--- src/rtl/bcd_seg_counter_pkg.sv ---
// Shared types, seven-segment constants and a BCD conversion helper for the
// bcd_seg_counter block.
package bcd_seg_counter_pkg;

   typedef logic [3:0] bcd_t;
   typedef logic [6:0] seg_t;

   // Active-high segment patterns, bit order {g,f,e,d,c,b,a}.
   localparam seg_t SEG_0     = 7'b0111111;
   localparam seg_t SEG_1     = 7'b0000110;
   localparam seg_t SEG_2     = 7'b1011011;
   localparam seg_t SEG_3     = 7'b1001111;
   localparam seg_t SEG_4     = 7'b1100110;
   localparam seg_t SEG_5     = 7'b1101101;
   localparam seg_t SEG_6     = 7'b1111101;
   localparam seg_t SEG_7     = 7'b0000111;
   localparam seg_t SEG_8     = 7'b1111111;
   localparam seg_t SEG_9     = 7'b1101111;
   localparam seg_t SEG_BLANK = 7'b0000000;

   // Wide enough for 10**8, the largest modulus an 8-digit counter can have.
   localparam int BCD_W = 40;

   function automatic logic [BCD_W-1:0] to_bcd(input int value);
      int                 v;
      logic [BCD_W-1:0]   r;
      v = value;
      r = '0;
      for (int i = 0; i < BCD_W / 4; i++) begin
         r[i*4 +: 4] = 4'(v % 10);
         v = v / 10;
      end
      return r;
   endfunction

endpackage

--- src/rtl/bcd_to_seg.sv ---
// Combinational BCD digit to seven-segment decoder; non-decimal codes go dark.
module bcd_to_seg
   import bcd_seg_counter_pkg::*;
(
   input  bcd_t digit,
   output seg_t seg
);

   // NOTE: assigning a default before the case keeps every path driven, so no latch is inferred.
   always_comb begin
      seg = SEG_BLANK;
      case (digit)
         4'd0:    seg = SEG_0;
         4'd1:    seg = SEG_1;
         4'd2:    seg = SEG_2;
         4'd3:    seg = SEG_3;
         4'd4:    seg = SEG_4;
         4'd5:    seg = SEG_5;
         4'd6:    seg = SEG_6;
         4'd7:    seg = SEG_7;
         4'd8:    seg = SEG_8;
         4'd9:    seg = SEG_9;
         default: seg = SEG_BLANK;
      endcase
   end

endmodule

--- src/rtl/bcd_seg_counter.sv ---
// Prescaled up/down BCD counter with loadable value and registered seven-segment
// outputs. Define BCD_SEG_COUNTER_LZB_EN to blank leading zero digits.
module bcd_seg_counter
   import bcd_seg_counter_pkg::*;
#(
   parameter int DIGITS   = 2,
   parameter int MODULUS  = 100,
   parameter int PRESCALE = 1
) (
   input  logic                  clk,
   input  logic                  rst,
   input  logic                  en,
   input  logic                  up,
   input  logic                  load,
   input  logic [DIGITS*4-1:0]   load_val,
   output logic [DIGITS*4-1:0]   count,
   output logic [DIGITS*7-1:0]   seg,
   output logic                  wrap
);

   localparam int                 PW       = (PRESCALE > 1) ? $clog2(PRESCALE) : 1;
   localparam logic [PW-1:0]      PRE_LAST = PW'(PRESCALE - 1);
   localparam logic [BCD_W-1:0]   MOD_BCD  = to_bcd(MODULUS);
   localparam logic [BCD_W-1:0]   MAX_BCD  = to_bcd(MODULUS - 1);
   localparam logic [DIGITS*4-1:0] MAX_CNT = MAX_BCD[DIGITS*4-1:0];

   function automatic logic [DIGITS*7-1:0] reset_seg();
      logic [DIGITS*7-1:0] r;
      for (int i = 0; i < DIGITS; i++) begin
`ifdef BCD_SEG_COUNTER_LZB_EN
         r[i*7 +: 7] = (i == 0) ? SEG_0 : SEG_BLANK;
`else
         r[i*7 +: 7] = SEG_0;
`endif
      end
      return r;
   endfunction

   localparam logic [DIGITS*7-1:0] SEG_RST = reset_seg();

   logic [PW-1:0]        presc, presc_d;
   logic [DIGITS*4-1:0]  count_d, count_inc, count_dec;
   logic                 wrap_d, tick, load_ok, carry, borrow;
   logic [DIGITS*7-1:0]  seg_d;
   seg_t                 seg_raw [DIGITS];
`ifdef BCD_SEG_COUNTER_LZB_EN
   logic                 lead;
`endif

   assign tick = en && (presc == PRE_LAST);

   // Decimal carry/borrow ripple: a digit rolls over only while all lower digits did.
   always_comb begin
      count_inc = count;
      count_dec = count;
      carry     = 1'b1;
      borrow    = 1'b1;
      for (int i = 0; i < DIGITS; i++) begin
         if (carry) begin
            if (count[i*4 +: 4] == 4'd9) count_inc[i*4 +: 4] = 4'd0;
            else begin
               count_inc[i*4 +: 4] = count[i*4 +: 4] + 4'd1;
               carry = 1'b0;
            end
         end
         if (borrow) begin
            if (count[i*4 +: 4] == 4'd0) count_dec[i*4 +: 4] = 4'd9;
            else begin
               count_dec[i*4 +: 4] = count[i*4 +: 4] - 4'd1;
               borrow = 1'b0;
            end
         end
      end
   end

   // With every digit decimal, BCD ordering matches numeric ordering.
   always_comb begin
      load_ok = (BCD_W'(load_val) < MOD_BCD);
      for (int i = 0; i < DIGITS; i++)
         if (load_val[i*4 +: 4] > 4'd9) load_ok = 1'b0;
   end

   always_comb begin
      count_d = count;
      presc_d = presc;
      wrap_d  = 1'b0;
      if (load) begin
         count_d = load_ok ? load_val : '0;
         presc_d = '0;
      end else if (en) begin
         if (tick) begin
            presc_d = '0;
            if (up) begin
               if (count == MAX_CNT) begin
                  count_d = '0;
                  wrap_d  = 1'b1;
               end else count_d = count_inc;
            end else begin
               if (count == '0) begin
                  count_d = MAX_CNT;
                  wrap_d  = 1'b1;
               end else count_d = count_dec;
            end
         end else presc_d = presc + 1'b1;
      end
   end

   // Decode the next count so the segment register lands on the same edge as COUNT.
   for (genvar g = 0; g < DIGITS; g++) begin : g_dec
      bcd_to_seg u_dec (
         .digit (count_d[g*4 +: 4]),
         .seg   (seg_raw[g])
      );
   end

   always_comb begin
      seg_d = '0;
`ifdef BCD_SEG_COUNTER_LZB_EN
      lead = 1'b1;
      for (int i = DIGITS - 1; i >= 0; i--) begin
         if (i > 0 && lead && count_d[i*4 +: 4] == 4'd0) seg_d[i*7 +: 7] = SEG_BLANK;
         else begin
            seg_d[i*7 +: 7] = seg_raw[i];
            lead = 1'b0;
         end
      end
`else
      for (int i = 0; i < DIGITS; i++) seg_d[i*7 +: 7] = seg_raw[i];
`endif
   end

   // NOTE: sequential state uses non-blocking assignments so every register samples pre-edge values.
   always_ff @(posedge clk or posedge rst) begin
      if (rst) begin
         presc <= '0;
         count <= '0;
         seg   <= SEG_RST;
         wrap  <= 1'b0;
      end else begin
         presc <= presc_d;
         count <= count_d;
         seg   <= seg_d;
         wrap  <= wrap_d;
      end
   end

endmodule
--- config.mk ---
export PLATFORM = asap7
export DESIGN_NAME = bcd_seg_counter
export DESIGN_NICKNAME = d
export VERILOG_FILES = /design/src/rtl/bcd_seg_counter_pkg.sv /design/src/rtl/bcd_to_seg.sv /design/src/rtl/bcd_seg_counter.sv
export SDC_FILE = /design/constraint.sdc
export NUM_CORES = 1
export LEC_CHECK = 0
export BUFFER_PORTS_ARGS = -buffer_cell BUFx2_ASAP7_75t_R
export CELL_PAD_IN_SITES_DETAIL_PLACEMENT = 1
export CELL_PAD_IN_SITES_GLOBAL_PLACEMENT = 2
export CORE_MARGIN = 3
export CORE_UTILIZATION = 36
export CORNER = TC
export DETAILED_ROUTE_END_ITERATION = 16
export GPL_ROUTABILITY_DRIVEN = 0
export PLACE_DENSITY_LB_ADDON = 0.1
export SYNTH_ARGS = -nofsm -noshare
export SYNTH_HDL_FRONTEND = slang
export SYNTH_SLANG_ARGS = --single-unit
--- constraint.sdc ---
# times in ps, capacitances in fF
create_clock -name clk -period 355 [get_ports clk]
set_input_delay 35.5 -clock clk [delete_from_list [all_inputs] [get_ports clk]]
set_output_delay 35.5 -clock clk [all_outputs]
set_load 0.5 [all_outputs]
# == Word-level counts from Yosys, hierarchy flattened ==
# Memories as Yosys holds them, arrays and structs flattened. A register that Yosys moved wholly into a read port is not among the register bits.
# Index checks and enable logic that the tools add are counted.
# word_totals
ramBits,0
word_cells,47
regBits,10
rom_bits,224
latchBits,0
out_inout_bits,23
memories,2
inputBits,13
# op_classes
mul,0
mux,26
add_sub_neg,5
shift,0
n_lt_le_gt_ge,2
reduce_logical,5
n_eq_ne,3
n_bitwise,1
div_mod_pow,0
# mem_list
name,depth,width,read_ports,rd_clocked_by_memory_dff,wr,line_no,text
(no name shown),16,7,1,1,0,bcd_to_seg.sv:12,case (digit)
(no name shown),16,7,1,1,0,bcd_to_seg.sv:12,
# ops
operator,count
8-bit 2-to-1 mux,7
4-bit 2-to-1 mux,6
1-bit 2-to-1 mux,13
"4-bit by 1-bit adder with 4-bit output, second input constant",2
"4-bit == test, second input constant",2
"8-bit == test, second input constant",1
"4-bit greater-than comparator, second input constant",2
4-bit logical NOT,2
8-bit logical NOT,1
"4-bit by 1-bit subtractor with 4-bit output, second input constant",2
2-bit nonzero test,1
"1-bit adder, second input constant",1
1-bit logical AND,1
1-bit inverter,1

# == Depth between registers and ports, before layout ==
# Gate-level depths: netlist of the first run.
# depth
ltp_word,8
mapped_depth,9
mapped_depth_nobuf,8

# == Modules after synthesis ==
# A second synthesis of the first run with hierarchy kept.
# hier_totals
cells_unflattened,181
area_unflattened_um2,24.261
# by_module_without_submodules
mod,cells_each,seq_area_each_um2,instances,area_each_um2
bcd_seg_counter,132,9.098,1,19.639
bcd_to_seg at g_dec[0].u_dec,25,0.000,1,2.377
bcd_to_seg at g_dec[1].u_dec,24,0.000,1,2.245

# == Worst setup path after synthesis of the first run ==
# No wires, ideal clock.
# synth_path
path_type,flip-flop to flip-flop
startpoint,register count[0]
endpoint,register seg[13]
required_ps,346.5
setup_ps,8.5
stages_incl_launch_ff,9
t_arrival_ps,320.5
slack_ps,26.0
path_cell_list,DFFASRHQNx1 > BUFx3 > OR4x1 > OA31x2 > OA211x2 > OR2x2 > BUFx6f > OR3x1 > OA211x2
# synth_via
elab_chain_len,8
elab_cells_between_ends,14
classes_between,eq/ne (2); mux (10); reduce/logical (2)
# synth_rtl
item,line_no,text
start: declaration,bcd_seg_counter.sv:16,"output logic [DIGITS*4-1:0] count,"
start signal: assignment,bcd_seg_counter.sv:141,count <= count_d;
4-bit == test / 4-bit logical NOT (equally long branches),"bcd_seg_counter.sv:60, bcd_seg_counter.sv:67",
"1-bit 2-to-1 mux, on equally long branches","bcd_seg_counter.sv:60, bcd_seg_counter.sv:67",
"4-bit 2-to-1 mux, on equally long branches","bcd_seg_counter.sv:59, bcd_seg_counter.sv:66",
"8-bit 2-to-1 mux, on equally long branches","bcd_seg_counter.sv:94, bcd_seg_counter.sv:99",
8-bit 2-to-1 mux (*),bcd_seg_counter.sv:93,if (up) begin
8-bit 2-to-1 mux (*),bcd_seg_counter.sv:91,if (tick) begin
8-bit 2-to-1 mux (*),bcd_seg_counter.sv:90,end else if (en) begin
8-bit 2-to-1 mux (*),bcd_seg_counter.sv:87,if (load) begin
via count_d[7],bcd_seg_counter.sv:42,"logic [DIGITS*4-1:0] count_d, count_inc, count_dec;"
end: declaration,bcd_seg_counter.sv:17,"output logic [DIGITS*7-1:0] seg,"
# Mark *: on every way through the listed nets, which the timed path passes. The rest lies on a longest branch.
# A chain may end at the register's enable or synchronous reset.

# == Worst setup path after layout of the first run ==
# layout_path
startpoint,register count[0]
endpoint,register seg[10]
# layout_via
elab_chain_len,8
elab_cells_between_ends,14
classes_between,eq/ne (2); mux (10); reduce/logical (2)
# layout_rtl
item,line_no
4-bit == test / 4-bit logical NOT (equally long branches),"bcd_seg_counter.sv:60, bcd_seg_counter.sv:67"
"1-bit 2-to-1 mux, on equally long branches","bcd_seg_counter.sv:60, bcd_seg_counter.sv:67"
"4-bit 2-to-1 mux, on equally long branches","bcd_seg_counter.sv:59, bcd_seg_counter.sv:66"
"8-bit 2-to-1 mux, on equally long branches","bcd_seg_counter.sv:94, bcd_seg_counter.sv:99"
8-bit 2-to-1 mux (*),bcd_seg_counter.sv:93
8-bit 2-to-1 mux (*),bcd_seg_counter.sv:91
8-bit 2-to-1 mux (*),bcd_seg_counter.sv:90
8-bit 2-to-1 mux (*),bcd_seg_counter.sv:87
# Mark *: on every way between the ends. The rest lies on a longest branch, timed or not.

==> results of run 1 <==
==> logic make-up (layout without fill, tap and decap cells) <==
kind of cell / Yosys count / after routing / share of synthesized area (%)
buf+inv: 44 / 86 / 11.2
compound gates: 57 / 57 / 26.4
simple gates: 63 / 63 / 23.2
xor+xnor: 5 / 5 / 3.16
other cells: 1 / 24 / 0.172
flops: 24 / 24 / 35.9
==> worst max-delay path, cell delays in order (launching register included) <==
cell and delay (ps):
DFFASRHQNx1 75, BUFx6f 29, NAND2x2 15, OR4x1 48, OR3x1 31, OA211x2 39
OR3x1 32, OR3x1 33, OA211x2 38
==> sequential cells by signal (all words and copies together) (netlist names) <==
register and cells:
count 8, seg 14, wrap 1, presc 1
==> timing repair <==
item,CTS,global route
setup buffers,0,2
hold buffers,1,0
endpoints found under the setup margin,0,4
hold endpoints to repair,1,0
==> area by class of cell <==
| class | instances | area share, % |
|---|---|---|
| Clock buffer | 4 | 1.26 |
| Inverter | 33 | 5.27 |
| Multi-Input combinational cell | 125 | 42.8 |
| Sequential cell | 24 | 29.1 |
| Tap cell | 60 | 5.60 |
| Tie cell | 24 | 3.36 |
| Timing Repair Buffer | 49 | 12.6 |
==> power breakdown <==
part	switching [mW]	internal, mW	total [mW]
sequential	0.00886	0.0861	0.0950
combinational	0.0614	0.0608	0.122
clock	0.0244	0.0182	0.0427
==> per-layer routing <==
layer | global-route usage [%] | routed length [um]
M7 | 0 | 0
M4 | 1.76 | 63
M5 | 1.43 | 28
M6 | 0 | 0
M2 | 8.05 | 258
M3 | 5.80 | 244
==> how the worst max path moves through the flow <==
| stage | from | endpoint | slack [ps] | depth (start not counted) |
|---|---|---|---|---|
| global route | count[0] | seg[10] | 2 | 8 |
| CTS | count[2] | seg[10] | 7 | 7 |
| global placement | count[2] | seg[10] | 15 | 7 |
| detailed placement | count[2] | seg[10] | 13 | 7 |
| floorplan | count[0] | seg[13] | 26 | 8 |
| finish | count[0] | seg[10] | 13 | 8 |
==> cell usage in the layout, fill, tap and decap left out, drive strengths merged, types with 7 or more instances in the layout <==
cell        n
AND3        7
OA211      13
OR3        15
OA21       10
AOI21       7
INV        33
TIEHI      24
NAND2      14
BUF        53
AO21       12
NOR2        7
DFFASRHQN  24
==> flow_summary_export.csv, run 1 <==
group,metric,value,unit
cells_and_area,utilization,46.1,%
sta,skew,6.49,ps
die,core_area,67.8,um2
placed_design,placed_cell_area,30.5,um2
worst_setup_path,cp-start-kind,"flip-flop",
placed_design,pre_cts_ws,12.6,ps
grt,first_global_vias,1816,
die,rows,30,
pwr,powerDensity,8320,mW/mm2
cells_and_area,final_cells,319,
sta,setup_violations,0,
pwr,p_leak,21.6,nW
grt,grt_pass1_wl,950,um
sta,fmax,2.92,GHz
placed_design,hpwl,498,um
cells_and_area,diodes,0,
min_path,min_from,"load_val[2]",
die,initial_core_util,37.4,%
sta,rsz0062_at_grt,"false",
sta,maxSlewViolCount,0,
die,fp.dieH,14.4,um
worst_setup_path,r2r_end,"seg[10]",
sta,setup_ws,13.1,ps
sta,tns,0,ps
worst_setup_path,rr_startpoint,"count[0]",
clocking,cts_root_buf,"BUFx2",
cells_and_area,fillers,475,
route,drc,0,
sta,min_period,342,ps
min_path,hold-path-cell-count,3,
synthesis,avgSynthCellArea,0.131,um2
worst_setup_path,cp.arrival,391,ps
die,design.die.area,207,um2
min_path,holdPathEnd,"count[2]",
synthesis,synth_top_area_share,35.9,%
synthesis,syn_inst,194,
synthesis,syn_area,25.4,um2
clocking,clk_pin_slew_worst_paths,42,ps
flow_run,drv_cap,0,
route,routed_wl,596,um
clocking,clock_sinks,24,
synthesis,yosys_warnings,1,
grt,globalRouteTotalUtil,3.47,%
synthesis,synth-async-reset-ratio,100,%
die,die_w,14.4,um
grt,grt.overflow.total,0,
clocking,post_cts_resized,0,
route,drtPass1Iterations,3,
route,wl_per_cell,1.87,um
clocking,tritoncts,"done",
worst_setup_path,rr_worst_depth,8,
synthesis,synth-seq-area-share,35.9,%
synthesis,synth_commonest_cells,"DFFASRHQNx1 (24), INVx1 (24), OR3x1 (15)",
sta,worst_slew_pin_slew,192,ps
synthesis,synth-main-ff-cell,"DFFASRHQNx1",
min_path,worstHoldPathType,"in -> reg",
grt,grt_max_degree,20,
cells_and_area,multi_input_area,13.4,um2
clocking,clk_latency,51,ps
route,via_per_inst,6.00,
worst_setup_path,cp_data_required_time,404,ps
sta,hold_viol,0,
clocking,cts_htree_levels,1,
route,vias,1914,
pwr,ir_worst_vdd,1830,uV
cells_and_area,design_area,31.3,um2
pwr,report.power.total,0.260,mW
worst_setup_path,crit_fanout,11,
placed_design,numPortBuffers,35,
cells_and_area,drive_gt1_share,40.5,%
outcome,outcome,"finished clean",
placed_design,dp_cells,312,
sta,holdWs,12.9,ps
cells_and_area,regArea,9.10,um2
worst_setup_path,criticalPathCategory,"reg -> reg",
clocking,clk_path_buf_depth,2,
synthesis,ys_seq_elements,24,
sta,slew_headroom,39.9,%
route,ant_nets,0,
worst_setup_path,r2r_slack,13,ps
synthesis,synthTopCellsByArea,"DFFASRHQNx1 (36%), OA211x2 (6.0%), OR3x1 (5.2%)",
cells_and_area,nets,273,
die,io_pins,36,
synthesis,synthDistinctLibCells,35,
clocking,numCtsBuffers,3,
cells_and_area,area_growth,23.2,%
worst_setup_path,cp-end-kind,"flip-flop",
route,drtIter0Drc,35,
sta,fin_crit_sh,96.3,%
synthesis,netlist.top_cell.by_area,"DFFASRHQNx1",
Note: power is estimated with default switching activity, not from simulation.
==> run 2: changes to the inputs <==
--- a/config.mk
+++ b/config.mk
@@ -13,6 +13,7 @@
 export CORNER = TC
 export DETAILED_ROUTE_END_ITERATION = 16
 export GPL_ROUTABILITY_DRIVEN = 0
+export MAX_ROUTING_LAYER = M5
 export PLACE_DENSITY_LB_ADDON = 0.1
 export SYNTH_ARGS = -nofsm -noshare
 export SYNTH_HDL_FRONTEND = slang
==> run 2 against run 1 <==
  * Combinational power shrank 3%
  * Count of clock-buffer cells in the layout shrank 1
  * Total power fell by 4.9%
  * Sequential share of layout area rose by 0.36 points
  * Largest cell class unchanged
  * Register-to-register slack got worse by 4 ps
==> flow_summary_export.csv, run 2 (synthesis gave the netlist of run 1 again) <==
group,metric,value,unit
outcome,outcome,"finished clean",
route,drc,0,
route,ant_nets,0,
clocking,tritoncts,"done",
worst_setup_path,crit_fanout,7,
cells_and_area,area_growth,21.7,%
die,design.die.area,207,um2
route,wl_per_cell,1.87,um
worst_setup_path,cp.arrival,393,ps
clocking,clk_pin_slew_worst_paths,39,ps
sta,maxSlewViolCount,0,
route,top_layer_used,"M5",
cells_and_area,nets,272,
die,rows,30,
sta,setup_ws,8.62,ps
sta,slew_headroom,39.0,%
grt,first_global_vias,1758,
pwr,ir_worst_vdd,1710,uV
clocking,cts_root_buf,"BUFx2",
die,initial_core_util,37.4,%
placed_design,hpwl,495,um
route,wl_m3,246,um
cells_and_area,layout_common_cells,"BUFx2 (39), INVx1 (24), DFFASRHQNx1 (24), TIEHIx1 (24), OR3x1 (15)",
worst_setup_path,cp_data_required_time,402,ps
route,vias,1880,
cells_and_area,max_flop_register,"seg",
cells_and_area,largest_reg_flops,14,
route,routed_wl,593,um
sta,hold_viol,0,
cells_and_area,diodes,0,
clocking,numCtsBuffers,3,
sta,rsz0062_at_grt,"false",
sta,worst_slew_pin_slew,195,ps
cells_and_area,top_regs,"seg (14), count (8)",
worst_setup_path,criticalPathCategory,"reg -> reg",
clocking,clk_path_buf_depth,2,
route,drtIter0Drc,47,
placed_design,pre_cts_ws,13.6,ps
grt,grt_max_degree,20,
sta,fin_crit_sh,97.6,%
die,die_w,14.4,um
cells_and_area,drive_gt1_share,40.1,%
die,core_area,67.8,um2
clocking,clk_latency,49,ps
pwr,powerDensity,8010,mW/mm2
sta,fmax,2.89,GHz
min_path,worstHoldPathType,"in -> reg",
worst_setup_path,cp-end-kind,"flip-flop",
grt,globalRouteTotalUtil,4.41,%
route,wl_m4,57,um
sta,skew,6.34,ps
placed_design,numPortBuffers,35,
clocking,cts_htree_levels,1,
route,m2Wirelength,260,um
pwr,p_leak,21.0,nW
clocking,clock_sinks,24,
grt,grt.overflow.total,0,
sta,tns,0,ps
grt,grt_pass1_wl,922,um
flow_run,drv_cap,0,
route,drtPass1Iterations,2,
cells_and_area,final_common_cell,"BUFx2",
die,io_pins,36,
worst_setup_path,cp-start-kind,"flip-flop",
sta,setup_violations,0,
route,via_per_inst,5.93,
die,fp.dieH,14.4,um
sta,min_period,346,ps
run 2: report_power, final:
part | total [mW] | internal (mW) | switching, mW
Sequential | 0.0971 | 0.0862 | 0.0109
Clock | 0.0316 | 0.00889 | 0.0227
Combinational | 0.118 | 0.0593 | 0.0592
Total | 0.247 | 0.154 | 0.0928
run 2: worst paths after layout:
check	startpoint	endpoint	cells after the start	slack [ps]
setup reg to reg	count[2]	seg[10]	7	9
setup / recovery	count[2]	seg[10]	7	9
hold / removal	load_val[2]	count[2]	3	15
min in group asynchronous	rst	seg[13]	2	26
hold reg to reg	presc	presc	2	69
max in group asynchronous	rst	wrap	3	234
run 2: per-stage QoR:
| step | cells | total power, mW | area (um2) | utilization [%] | hold slack (ps) |
|---|---|---|---|---|---|
| after detailed placement | 312 | 0.220 | 30.5 | 45.0 | 63.2 |
| after global placement | 312 | 0.220 | 30.5 | 45.0 | 63.8 |
| final | 317 | 0.247 | 30.9 | 45.5 | 15.3 |
| after CTS | 315 | 0.251 | 30.7 | 45.3 | 0.429 |
| after floorplan | 217 | 0.190 | 26.4 | - | 42.9 |
| after global routing | 317 | 0.260 | 30.9 | 45.5 | 13.3 |
run 2: final cells by class:
| type | instances | area, um2 |
|---|---|---|
| Clock buffer | 3 | 0.219 |
| Fill cell | 489 | 36.9 |
| Inverter | 33 | 1.65 |
| Multi-Input combinational cell | 125 | 13.4 |
| Sequential cell | 24 | 9.10 |
| Tap cell | 60 | 1.75 |
| Tie cell | 24 | 1.05 |
| Timing Repair Buffer | 48 | 3.73 |
run 2: repair_timing:
action / CTS / global route
gates resized for setup: 0 / 0
endpoints found under the setup margin: 0 / 2
hold buffers: 0 / 1
hold endpoints to repair: 0 / 1
setup buffers: 0 / 1
run 2: per-layer routing:
| metal | up-vias | track usage, % |
|---|---|---|
| M1 | 769 | - |
| M2 | 1024 | 7.90 |
| M3 | 74 | 5.63 |
| M4 | 13 | 1.73 |
| M5 | 0 | 1.45 |
| M6 | 0 | - |
| M7 | - | - |
run 2: worst max-delay path, stage by stage (launching register included):
cell and delay [ps]:
DFFASRHQNx1 97, NAND2x2 23, OR4x1 49, OR3x1 31, OA211x2 39, OR3x1 33, OR3x1 33, OA211x2 38
==> run 3: changes to the inputs <==
--- a/config.mk
+++ b/config.mk
@@ -6,14 +6,13 @@
 export NUM_CORES = 1
 export LEC_CHECK = 0
 export BUFFER_PORTS_ARGS = -buffer_cell BUFx2_ASAP7_75t_R
-export CELL_PAD_IN_SITES_DETAIL_PLACEMENT = 1
-export CELL_PAD_IN_SITES_GLOBAL_PLACEMENT = 2
+export CELL_PAD_IN_SITES_DETAIL_PLACEMENT = 0
+export CELL_PAD_IN_SITES_GLOBAL_PLACEMENT = 1
 export CORE_MARGIN = 3
-export CORE_UTILIZATION = 36
+export CORE_UTILIZATION = 44
 export CORNER = TC
 export DETAILED_ROUTE_END_ITERATION = 16
 export GPL_ROUTABILITY_DRIVEN = 0
-export MAX_ROUTING_LAYER = M5
 export PLACE_DENSITY_LB_ADDON = 0.1
 export SYNTH_ARGS = -nofsm -noshare
 export SYNTH_HDL_FRONTEND = slang
==> run 3 against run 2 <==
  * Routed wire length decreased by 7.4%
  * Count of clock-buffer cells in the layout is the same
  * Hold slack lost 1.4 ps
  * Critical path depth up 1
  * Largest cell class unchanged
  * Core utilization increased by 10 points
  * Via count is 1.3% lower
  * Cell count down 2.2%
  * Die area decreased by 11%
  * Non-clock buffer count shrank 1
  * Sequential cell count is the same
  * Register-to-register slack better by 4 ps
  * Maximum frequency is 1.3% higher
==> flow_summary_export.csv, run 3 (synthesis gave the netlist of run 1 again) <==
group,metric,value,unit
outcome,outcome,"finished clean",
grt,grt_pass1_wl,860,um
clocking,cts_htree_levels,1,
die,die_w,13.6,um
route,vias,1856,
sta,setup_violations,0,
clocking,clk_path_buf_depth,2,
die,core_area,55.1,um2
sta,hold_viol,0,
sta,skew,5.05,ps
sta,slew_headroom,39.8,%
cells_and_area,largest_reg_flops,14,
die,fp.dieH,13.6,um
placed_design,numPortBuffers,35,
cells_and_area,nets,271,
cells_and_area,layout_common_cells,"BUFx2 (39), INVx1 (24), DFFASRHQNx1 (24), TIEHIx1 (24), OR3x1 (15)",
cells_and_area,final_common_cell,"BUFx2",
clocking,cts_root_buf,"BUFx2",
worst_setup_path,criticalPathCategory,"reg -> reg",
flow_run,drv_cap,0,
clocking,clk_latency,49,ps
route,wl_per_cell,1.77,um
route,drc,0,
worst_setup_path,cp-start-kind,"flip-flop",
placed_design,hpwl,462,um
cells_and_area,design_area,30.6,um2
clocking,tritoncts,"done",
cells_and_area,regArea,9.10,um2
grt,globalRouteTotalUtil,3.59,%
grt,first_global_vias,1709,
clocking,post_cts_resized,0,
placed_design,placed_cell_area,30.2,um2
sta,fin_crit_sh,96.3,%
route,via_per_inst,5.99,
pwr,p_leak,20.9,nW
clocking,clk_pin_slew_worst_paths,39,ps
die,io_pins,36,
grt,grt_max_degree,20,
placed_design,pre_cts_ws,14.5,ps
clocking,clock_sinks,24,
route,drtIter0Drc,67,
cells_and_area,diodes,0,
worst_setup_path,cp.arrival,391,ps
cells_and_area,multi_input_area,13.4,um2
cells_and_area,top_regs,"seg (14), count (8)",
cells_and_area,fillers,343,
sta,rsz0062_at_grt,"false",
sta,tns,0,ps
sta,maxSlewViolCount,0,
pwr,powerDensity,8030,mW/mm2
cells_and_area,max_flop_register,"seg",
cells_and_area,area_growth,20.7,%
sta,min_period,342,ps
clocking,numCtsBuffers,3,
worst_setup_path,cp-end-kind,"flip-flop",
cells_and_area,drive_gt1_share,39.8,%
route,routed_wl,549,um
worst_setup_path,crit_fanout,7,
grt,grt.overflow.total,0,
min_path,worstHoldPathType,"in -> reg",
worst_setup_path,cp_data_required_time,404,ps
sta,worst_slew_pin_slew,193,ps
route,ant_nets,0,
die,initial_core_util,46.0,%
sta,fmax,2.92,GHz
route,drtPass1Iterations,2,
sta,setup_ws,13.0,ps
pwr,ir_worst_vdd,1610,uV
die,design.die.area,185,um2
die,rows,27,
## run 3: cell types whose count changed in the layout (fill, tap and decap cells not counted)
cell	before	now
BUFx3	11	10
## run 3: power by group
| part | total (mW) | internal (mW) | switching (mW) |
|---|---|---|---|
| clock | 0.0317 | 0.00889 | 0.0228 |
| sequential | 0.0952 | 0.0862 | 0.00900 |
| combinational | 0.119 | 0.0589 | 0.0599 |
| total | 0.246 | 0.154 | 0.0918 |
## run 3: what timing repair did
action                                  CTS  global route
hold buffers                              0             1
endpoints found under the setup margin    0             1
setup buffers                             0             1
hold endpoints to repair                  0             1
## run 3: worst max-delay path, cell delays in order, from the launching register on
cell and delay (ps):
DFFASRHQNx1 95, NAND2x2 21, OR4x1 49, OA211x2 37
AOI21x1 12, AO22x2 33, INVx2 21, OR3x1 33
OA211x2 38
## run 3: routing by layer
layer	vias up	part of all wire, %	GRT usage (%)	routed length [um]
M7	-	0	0	0
M2	969	40	8.09	221
M5	0	3.1	1.17	17
M6	0	0	0	0
M3	109	40	5.93	221
M1	767	-	-	-
M4	11	16	2.48	88
## run 3: path summary, 6_finish.rpt
kind | from | to | slack (ps) | depth (start not counted)
setup / recovery | count[5] | seg[10] | 13 | 8
hold / removal | load_val[2] | count[2] | 14 | 3
setup reg to reg | count[5] | seg[10] | 13 | 8
hold reg to reg | presc | presc | 69 | 2
max in group asynchronous | rst | count[4] | 237 | 3
min in group asynchronous | rst | wrap | 27 | 2
## run 3: final cells by class
type,instances,share of cell area [%]
timing repair buffer,47,11.9
clock buffer,3,0.714
tap,54,5.14
multi-input combinational,125,43.7
tie,24,3.43
inverter,33,5.38
sequential,24,29.7
## run 3: per-stage QoR
| stage | instances | power (mW) | hold WS, ps | util [%] |
|---|---|---|---|---|
| after global placement | 305 | 0.218 | 64.0 | 54.9 |
| after global routing | 310 | 0.259 | 11.6 | 55.6 |
| final | 310 | 0.246 | 13.9 | 55.6 |
| after floorplan | 217 | 0.190 | 42.9 | - |
| after detailed placement | 305 | 0.218 | 63.2 | 54.9 |
| after CTS | 308 | 0.248 | 1.40 | 55.3 |
